`config.mk`:
```
export PLATFORM = asap7
export DESIGN_NAME = dipole_scan_flat
export DESIGN_NICKNAME = d
export VERILOG_FILES = /design/src/rtl/dipole_scan_if.sv /design/src/rtl/dipole_scan.sv /design/src/flat_wrapper.sv
export SDC_FILE = /design/constraint.sdc
export NUM_CORES = 1
export LEC_CHECK = 0
export BUFFER_PORTS_ARGS = -buffer_cell BUFx2_ASAP7_75t_R
export CAP_MARGIN = 25
export CELL_PAD_IN_SITES_DETAIL_PLACEMENT = 1
export CELL_PAD_IN_SITES_GLOBAL_PLACEMENT = 2
export CORE_ASPECT_RATIO = 1.1
export CORE_MARGIN = 1
export CORE_UTILIZATION = 30
export CORNER = TC
export DETAILED_ROUTE_END_ITERATION = 8
export MAX_ROUTING_LAYER = M5
export PLACE_DENSITY = 0.76
export SKIP_CTS_REPAIR_TIMING = 1
export SYNTH_ARGS = -nofsm -noshare
export SYNTH_HDL_FRONTEND = slang
export SYNTH_SLANG_ARGS = --single-unit
```
`constraint.sdc`:
```
# times in ps, capacitances in fF
create_clock -name clk -period 380 [get_ports clk]
set_input_delay 19 -clock clk [delete_from_list [all_inputs] [get_ports clk]]
set_output_delay 19 -clock clk [all_outputs]
set_load 0.5 [all_outputs]
```
`src/rtl/dipole_scan_if.sv`:
```
// dipole_scan_if: host, evaluator and result signals of the dipole raster scanner.
// master = the scanner itself; slave = host/evaluator side.
interface dipole_scan_if #(
  parameter int WRITE_WIDTH  = 8,
  parameter int WRITE_HEIGHT = 8,
  parameter int RADIUS       = 4
);
  localparam int WIDTH       = WRITE_WIDTH + 2 * RADIUS;
  localparam int HEIGHT      = WRITE_HEIGHT + 2 * RADIUS;
  localparam int WIDTH_BITS  = $clog2(WIDTH);
  localparam int HEIGHT_BITS = $clog2(HEIGHT);
  localparam int NUM_WRITES  = WRITE_WIDTH * WRITE_HEIGHT;
  localparam int NUM_CELLS   = WIDTH * HEIGHT;

  logic                   start;
  logic [7:0]             passes;
  logic [NUM_WRITES-1:0]  pattern_strobe;
  logic [NUM_WRITES-1:0]  pattern_data;
  logic                   abort;
  logic                   write_valid;
  logic                   write_ready;
  logic [NUM_WRITES-1:0]  write_strobe;
  logic [NUM_WRITES-1:0]  write_data;
  logic [WIDTH_BITS-1:0]  dipole_x;
  logic [HEIGHT_BITS-1:0] dipole_y;
  logic                   dipole_update;
  logic                   dipole_value;
  logic                   busy;
  logic                   done;
  logic [NUM_CELLS-1:0]   dipole_map;
  logic [15:0]            flip_count;

  modport master (
    input  start, passes, pattern_strobe, pattern_data, abort,
           write_ready, dipole_update, dipole_value,
    output write_valid, write_strobe, write_data, dipole_x, dipole_y,
           busy, done, dipole_map, flip_count
  );

  modport slave (
    output start, passes, pattern_strobe, pattern_data, abort,
           write_ready, dipole_update, dipole_value,
    input  write_valid, write_strobe, write_data, dipole_x, dipole_y,
           busy, done, dipole_map, flip_count
  );
endinterface

```
`src/rtl/dipole_scan.sv`:
```
// dipole_scan: sweeps every cell of a (WRITE+2*RADIUS)^2 array in raster order
// for a programmable number of passes, issuing one evaluator request per cell
// and recording the evaluator's verdict in dipole_map.
// Optional feature: define DIPOLE_SCAN_STATS_EN to enable the flip_count
// statistic (otherwise flip_count is tied to zero).
module dipole_scan #(
  parameter int WRITE_WIDTH  = 8,
  parameter int WRITE_HEIGHT = 8,
  parameter int RADIUS       = 4
) (
  input logic           clk,
  input logic           reset,
  dipole_scan_if.master bus
);
  localparam int WIDTH       = WRITE_WIDTH + 2 * RADIUS;
  localparam int HEIGHT      = WRITE_HEIGHT + 2 * RADIUS;
  localparam int WIDTH_BITS  = $clog2(WIDTH);
  localparam int HEIGHT_BITS = $clog2(HEIGHT);
  localparam int NUM_WRITES  = WRITE_WIDTH * WRITE_HEIGHT;
  localparam int NUM_CELLS   = WIDTH * HEIGHT;
  localparam int CELL_BITS   = $clog2(NUM_CELLS);

  typedef enum logic [1:0] {IDLE, ISSUE, FINISH} state_t;

  state_t                 state_q, state_d;
  logic [WIDTH_BITS-1:0]  x_q, x_d;
  logic [HEIGHT_BITS-1:0] y_q, y_d;
  logic [7:0]             pass_q, pass_d;
  logic [NUM_WRITES-1:0]  strobe_q, strobe_d;
  logic [NUM_WRITES-1:0]  data_q, data_d;
  logic [NUM_CELLS-1:0]   map_q, map_d;

  logic                 accept;
  logic                 hs;
  logic                 last_col;
  logic                 last_row;
  logic [CELL_BITS-1:0] cell_idx;

  // abort dominates both a new start and a handshake in the same cycle
  assign accept   = (state_q == IDLE) && bus.start && !bus.abort;
  assign hs       = (state_q == ISSUE) && bus.write_ready && !bus.abort;
  assign last_col = (x_q == WIDTH_BITS'(WIDTH - 1));
  assign last_row = (y_q == HEIGHT_BITS'(HEIGHT - 1));
  assign cell_idx = CELL_BITS'(y_q) * CELL_BITS'(WIDTH) + CELL_BITS'(x_q);

  // next-state, raster advance and map update
  always_comb begin
    state_d  = state_q;
    x_d      = x_q;
    y_d      = y_q;
    pass_d   = pass_q;
    strobe_d = strobe_q;
    data_d   = data_q;
    map_d    = map_q;
    case (state_q)
      IDLE: begin
        if (accept) begin
          if (bus.passes != 8'd0) begin
            state_d  = ISSUE;
            x_d      = '0;
            y_d      = '0;
            pass_d   = bus.passes;
            strobe_d = bus.pattern_strobe;
            data_d   = bus.pattern_data;
          end else begin
            state_d = FINISH;
          end
        end
      end
      ISSUE: begin
        if (bus.abort) begin
          state_d = IDLE;
        end else if (hs) begin
          if (bus.dipole_update) begin
            map_d[cell_idx] = bus.dipole_value;
          end
          if (last_col) begin
            x_d = '0;
            if (last_row) begin
              y_d    = '0;
              pass_d = pass_q - 8'd1;
              if (pass_q == 8'd1) begin
                state_d = FINISH;
              end
            end else begin
              y_d = y_q + HEIGHT_BITS'(1);
            end
          end else begin
            x_d = x_q + WIDTH_BITS'(1);
          end
        end
      end
      FINISH: begin
        state_d = IDLE;
      end
      default: begin
        state_d = IDLE;
      end
    endcase
  end

  // state and datapath registers
  always_ff @(posedge clk) begin
    if (reset) begin
      state_q  <= IDLE;
      x_q      <= '0;
      y_q      <= '0;
      pass_q   <= '0;
      strobe_q <= '0;
      data_q   <= '0;
      map_q    <= '0;
    end else begin
      state_q  <= state_d;
      x_q      <= x_d;
      y_q      <= y_d;
      pass_q   <= pass_d;
      strobe_q <= strobe_d;
      data_q   <= data_d;
      map_q    <= map_d;
    end
  end

  assign bus.write_valid  = (state_q == ISSUE);
  assign bus.busy         = (state_q != IDLE);
  // an abort landing in FINISH suppresses the done pulse
  assign bus.done         = (state_q == FINISH) && !bus.abort;
  assign bus.dipole_x     = x_q;
  assign bus.dipole_y     = y_q;
  assign bus.write_strobe = strobe_q;
  assign bus.write_data   = data_q;
  assign bus.dipole_map   = map_q;

`ifdef DIPOLE_SCAN_STATS_EN
  logic [15:0] flip_q, flip_d;

  // saturating count of map bits whose value actually changed
  always_comb begin
    flip_d = flip_q;
    if (accept) begin
      flip_d = '0;
    end else if (hs && bus.dipole_update &&
                 (bus.dipole_value != map_q[cell_idx]) && (flip_q != '1)) begin
      flip_d = flip_q + 16'd1;
    end
  end

  // flip counter register
  always_ff @(posedge clk) begin
    if (reset) begin
      flip_q <= '0;
    end else begin
      flip_q <= flip_d;
    end
  end

  assign bus.flip_count = flip_q;
`else
  assign bus.flip_count = '0;
`endif
endmodule
```
`src/flat_wrapper.sv`:
```
// flat-port wrapper written by rule: the top's interface ports become plain ports
module dipole_scan_flat 
#(
  parameter int WRITE_WIDTH  = 8,
  parameter int WRITE_HEIGHT = 8,
  parameter int RADIUS       = 4
)
  (clk, reset, bus_start, bus_passes, bus_pattern_strobe, bus_pattern_data, bus_abort, bus_write_ready, bus_dipole_update, bus_dipole_value, bus_write_valid, bus_write_strobe, bus_write_data, bus_dipole_x, bus_dipole_y, bus_busy, bus_done, bus_dipole_map, bus_flip_count);
  dipole_scan_if #(.WRITE_WIDTH(WRITE_WIDTH), .WRITE_HEIGHT(WRITE_HEIGHT), .RADIUS(RADIUS)) bus_i ();
  input logic clk;
  input logic reset;
  input wire logic [$bits(bus_i.start)-1:0] bus_start;
  input wire logic [$bits(bus_i.passes)-1:0] bus_passes;
  input wire logic [$bits(bus_i.pattern_strobe)-1:0] bus_pattern_strobe;
  input wire logic [$bits(bus_i.pattern_data)-1:0] bus_pattern_data;
  input wire logic [$bits(bus_i.abort)-1:0] bus_abort;
  input wire logic [$bits(bus_i.write_ready)-1:0] bus_write_ready;
  input wire logic [$bits(bus_i.dipole_update)-1:0] bus_dipole_update;
  input wire logic [$bits(bus_i.dipole_value)-1:0] bus_dipole_value;
  output wire logic [$bits(bus_i.write_valid)-1:0] bus_write_valid;
  output wire logic [$bits(bus_i.write_strobe)-1:0] bus_write_strobe;
  output wire logic [$bits(bus_i.write_data)-1:0] bus_write_data;
  output wire logic [$bits(bus_i.dipole_x)-1:0] bus_dipole_x;
  output wire logic [$bits(bus_i.dipole_y)-1:0] bus_dipole_y;
  output wire logic [$bits(bus_i.busy)-1:0] bus_busy;
  output wire logic [$bits(bus_i.done)-1:0] bus_done;
  output wire logic [$bits(bus_i.dipole_map)-1:0] bus_dipole_map;
  output wire logic [$bits(bus_i.flip_count)-1:0] bus_flip_count;
  assign bus_i.start = bus_start;
  assign bus_i.passes = bus_passes;
  assign bus_i.pattern_strobe = bus_pattern_strobe;
  assign bus_i.pattern_data = bus_pattern_data;
  assign bus_i.abort = bus_abort;
  assign bus_i.write_ready = bus_write_ready;
  assign bus_i.dipole_update = bus_dipole_update;
  assign bus_i.dipole_value = bus_dipole_value;
  assign bus_write_valid = bus_i.write_valid;
  assign bus_write_strobe = bus_i.write_strobe;
  assign bus_write_data = bus_i.write_data;
  assign bus_dipole_x = bus_i.dipole_x;
  assign bus_dipole_y = bus_i.dipole_y;
  assign bus_busy = bus_i.busy;
  assign bus_done = bus_i.done;
  assign bus_dipole_map = bus_i.dipole_map;
  assign bus_flip_count = bus_i.flip_count;
  dipole_scan #(.WRITE_WIDTH(WRITE_WIDTH), .WRITE_HEIGHT(WRITE_HEIGHT), .RADIUS(RADIUS)) u_core (.clk(clk), .reset(reset), .bus(bus_i));
endmodule
```
Yosys cells after proc, flatten, opt, wreduce, memory -nomap -nowiden
Index checks and enable logic that the tools add are counted.

Register bits: 402. Latch bits: 0. Bits in writable memories: 0. Memory bits (read-only): 0. Input bits: 143. Output and inout bits: 411. Word-level logic and storage cells: 75. Memories kept: 0.

Add/sub/neg operators: 4. $mul: 0. Divide/modulo/power cells: 0. Magnitude comparators: 2. Equality and inequality tests: 15. Shifts and indexed selects: 0. Mux-type cells: 29. Bitwise gates (word level): 1. Reduce and logical (&&, ||, !) cells: 17.

Operators with widths (count): bitwise mux 256 bit (1); 2-to-1 mux 8 bit (6); 2-to-1 mux 4 bit (9); case mux 4 bit (2 select lines) (2); case mux 8 bit (2 select lines) (1); 2-to-1 mux 2 bit (7); inequality test 3 x 2 -> 1 bit (second input constant) (4); AND reduction 5 bit (2); < comparator 8 x 9 -> 1 bit (second input constant) (1); adder 4 x 1 -> 4 bit (second input constant) (2); adder 8 x 4 -> 8 bit (1); demux 1 bit (select 8 bit) (1); == test 4 bit (second input constant) (2); == test 8 x 1 -> 1 bit (second input constant) (1); >= comparator 8 x 1 -> 1 bit (second input constant) (1); inequality test 2 x 1 -> 1 bit (second input constant) (4); nonzero test 8 bit (1); subtractor 8 x 1 -> 8 bit (second input constant) (1); AND reduction 7 bit (1); logical AND 1 bit (6); AND reduction 6 bit (1); inequality test 2 bit (second input constant) (2); case mux 2 bit (2 select lines) (1); AND reduction 4 bit (1); other kinds (8) (9).

Depth between registers and ports, before layout
Depth in word-level cells: 7. Depth in mapped cells: 8. Gate-level depth less buffers: 6.

Worst setup path before layout
Ideal clock, no wire load.

Path type: register -> register. Start point: register u_core.state_q[0]. End point: register u_core.map_q[59] (netlist: u_core.bus.dipole_map[59]). Library setup time: 20.1 ps. Data arrival time: 283.2 ps. Required time: 359.9 ps. Slack: 76.7 ps. Cell stages (with the launch flop): 9. Path buffers: 3. Clock period less this slack: 303.3 ps. Cell sequence: DFFHQNx1 -> INVx4 -> AND4x2 -> BUFx6f -> AND4x2 -> BUFx12f -> BUFx6f -> AO21x1 -> OA211x2.

Cells in the longest elaborated chain, start to end: 4.

Ends and longest elaborated chain: start, declared (RTL line dipole_scan.sv:25) `state_t state_q, state_d;`; start signal, assigned (RTL line dipole_scan.sv:113) `state_q <= state_d;`; == test 2 x 1 -> 1 bit (*) (RTL line dipole_scan.sv:41, dipole_scan.sv:55); logical AND 1 bit (2 in a row) (RTL line dipole_scan.sv:41) `assign hs = (state_q == ISSUE) && bus.write_ready && !bus.abort;`; AND reduction 4 bit (no source line) (*); end signal, assigned (RTL line dipole_scan.sv:119) `map_q <= map_d;`; end, declared (RTL line dipole_scan.sv:31) `logic [NUM_CELLS-1:0] map_q, map_d;`.

Mark *: on every way between the ends. The rest lies on a longest branch, timed or not. A chain may end at the register's enable or synchronous reset.

Final worst setup path
Start point: register u_core.state_q[0]. End point: register u_core.map_q[231] (netlist: u_core.bus.dipole_map[231]).

The elaborated chain is that of the path after synthesis.

==> run metrics <==
outcome=finished with violations; failing checks=max-slew violations, negative setup slack; root buffer cell=BUFx8; Yosys top cell by area=DFFHQNx1; Avg Cell Area, Syn=0.123 um2; critical path fanouts, max=78; DIE HEIGHT=33.6 um; final WL=9840 um; DP Wirelength=6330 um; Worst Path Arrival=462 ps; Distinct cells, synth=39; asr flop ratio synth=0%; Reg clk slew, reported paths=16 ps; num rows=116; WL/cell=2.84 um; crit-path cells=INVx4 -> AND4x2 -> AND4x1 -> BUFx10 -> AO21x1 -> OA211x2; vias in the first global route=20239; crit path max-delay cell type=DFFHQNx1; max-slew violations=33; Synth Flop Type=DFFHQNx1; multi-input gate area in the final layout=119 um2; Clk Latency, worst-skew pair=97 ps; Crit. End Element=flip-flop; Seq/Total Area, Yosys=43.0%; Register Area=117 um2; GRT Overall Usage=12.6%; Fillers=5829; Routed M4 length=1090 um; final clock skew=9.19 ps; core footprint=898 um2; DR DRC count=0; RSZ-0062 raised after global routing=no; YS warnings=1; clk sink count=402; Clock Tree Buf Depth=3; ant diodes=0; port buffer count=537; kind of critical path=flip-flop to flip-flop; Starting Density=30.3%; post-route worst setup slack=-3.20 ps; M2 wire length=3880 um; largest net degree at the start of global routing=132; starting DRC count in detailed routing=655; Pre-antenna DRT Iters=4; period utilization=101%; Critical Path RT=459 ps; final net count=3306; routed vias/inst=7.09; worst min-delay path class=input pin to flip-flop; Yosys reg bits=402; width of the die=30.7 um; CTS tree=done; CTS H-tree lvls=1; pwr dens=7380 nW/um2; Max Fclk=2.61 GHz; final hold vios=0; first-pass GRT wire length=12400 um; Routed M3 length=4600 um; startpoint types=flip-flop; Routability Congestion=0.611; Synth area leaders=DFFHQNx1 43%, OA211x2 16%, AO21x1 13%; placed insts=2897; Layout area overhead=30.7%; die area=1030 um2; fin crit period=383 ps; number of primary I/O pins=554; Antenna Nets Post-Route=0; CTS Buf Count=24; total power=2630 uW; Post-Syn Instances=2218; count of final setup violators=9; worst-margin pin slew=348 ps; crit-path max cell delay=76 ps; share of cells above drive strength 1=50.1%; max-cap viol count=0; max_slew headroom=-8.77%; synthesized cell area=272 um2; Non-Filler Instances=3471; routed via count=24602; leakage power=0.359 uW; Worst VDD drop=3.62 mV; total grt overflow=0; Synth top area share=43.0%
==> metal layers <==
layer,track usage (%),vias to the layer above,share of wire [%]
M2,22.7,13577,39
M4,3.90,270,11
M3,18.8,1522,47
M7,-,-,0
M6,-,0,0
M5,1.70,0,2.6
M1,-,9233,-
==> layout make-up <==
type / count / share of cell area [%]
Multi-Input combinational cell: 1206 / 33.5
Clock inverter: 8 / 0.188
Clock buffer: 35 / 2.52
Timing Repair Buffer: 1111 / 23.4
Tie cell: 16 / 0.196
Inverter: 402 / 4.98
Tap cell: 291 / 2.38
Sequential cell: 402 / 32.9
==> path summary, 6_finish.rpt <==
path | cells after the start | endpoint | from | slack, ps
worst max-delay path | 6 | u_core.bus.dipole_map[231] | u_core.state_q[0] | -3
worst min-delay path | 5 | u_core.bus.write_data[49] | bus_pattern_data[49] | 6
worst max register to register | 6 | u_core.bus.dipole_map[231] | u_core.state_q[0] | -3
worst min register to register | 2 | u_core.bus.dipole_map[111] | u_core.bus.dipole_map[111] | 75
==> logic make-up (layout without fill, tap and decap cells) <==
| group | Yosys count | in the layout | synth area share [%] |
|---|---|---|---|
| AOI/OAI and AO/OA | 805 | 805 | 30.5 |
| buffers and inverters | 609 | 1556 | 13.2 |
| DFF | 402 | 402 | 43.0 |
| and+or+nand+nor | 400 | 400 | 13.2 |
| other | 1 | 16 | 0.0161 |
| xor gates and xnor gates | 1 | 1 | 0.0589 |
==> Yosys cell counts (5+ instances only) <==
master,instances
DFFHQNx1,402
INVx1,397
AO21x1,392
OA211x2,382
NAND2x1,261
BUFx2,139
NOR2x1,47
BUFx6f,33
AND2x2,32
BUFx3,31
AND4x1,15
AND3x1,10
OR3x1,8
OR4x1,7
AOI21x1,6
AND4x2,5
AO32x1,5
==> sequential cells by signal (all words and copies together), names as in the netlist <==
name,count
u_core.pass_q,8
u_core.state_q,2
u_core.bus.write_strobe,64
u_core.bus.dipole_map,256
u_core.bus.dipole_y,4
u_core.bus.dipole_x,4
u_core.bus.write_data,64
==> layout by cell type (no fill, tap or decap), drive strengths merged <==
cell type,count
AND2,32
AND3,10
AND4,20
AND5,4
AO21,392
AO22,4
AO31,1
AO32,5
AOI21,6
AOI211,3
AOI22,1
AOI221,2
BUF,1146
DFFHQN,402
INV,410
NAND2,265
NAND3,2
NOR2,48
OA21,4
OA211,382
OAI21,4
OAI22,1
OR2,3
OR3,8
OR4,7
OR5,1
TIELO,16
XNOR2,1
==> critical path, delay by kind of cell, from the launching register on <==
kind,cells,cell delay (ps)
and+or+nand+nor,2,90
buffers and inverters,2,54
DFF,1,76
AOI/OAI and AO/OA,2,69
==> where the power goes <==
part           total [uW]  leakage [uW]  internal [uW]  switching, uW
Clock                 970        0.0146            499            471
Sequential           1310        0.0887           1290           13.8
Combinational         353         0.256            193            160
==> through the flow <==
step / utilization (%) / TNS, ps / hold slack, ps / area, um2 / setup WS [ps]
CTS: 35.4 / 0 / -58.0 / 317 / 42.8
floorplan: - / 0 / 31.7 / 273 / 76.7
global route: 39.7 / 0 / 0.841 / 356 / 5.48
detailed placement: 34.3 / 0 / 55.0 / 308 / 41.5
finish: 39.7 / -16.7 / 6.15 / 356 / -3.20
global placement: 34.3 / 0 / 54.8 / 308 / 43.8
(Power assumes the default switching activity.)
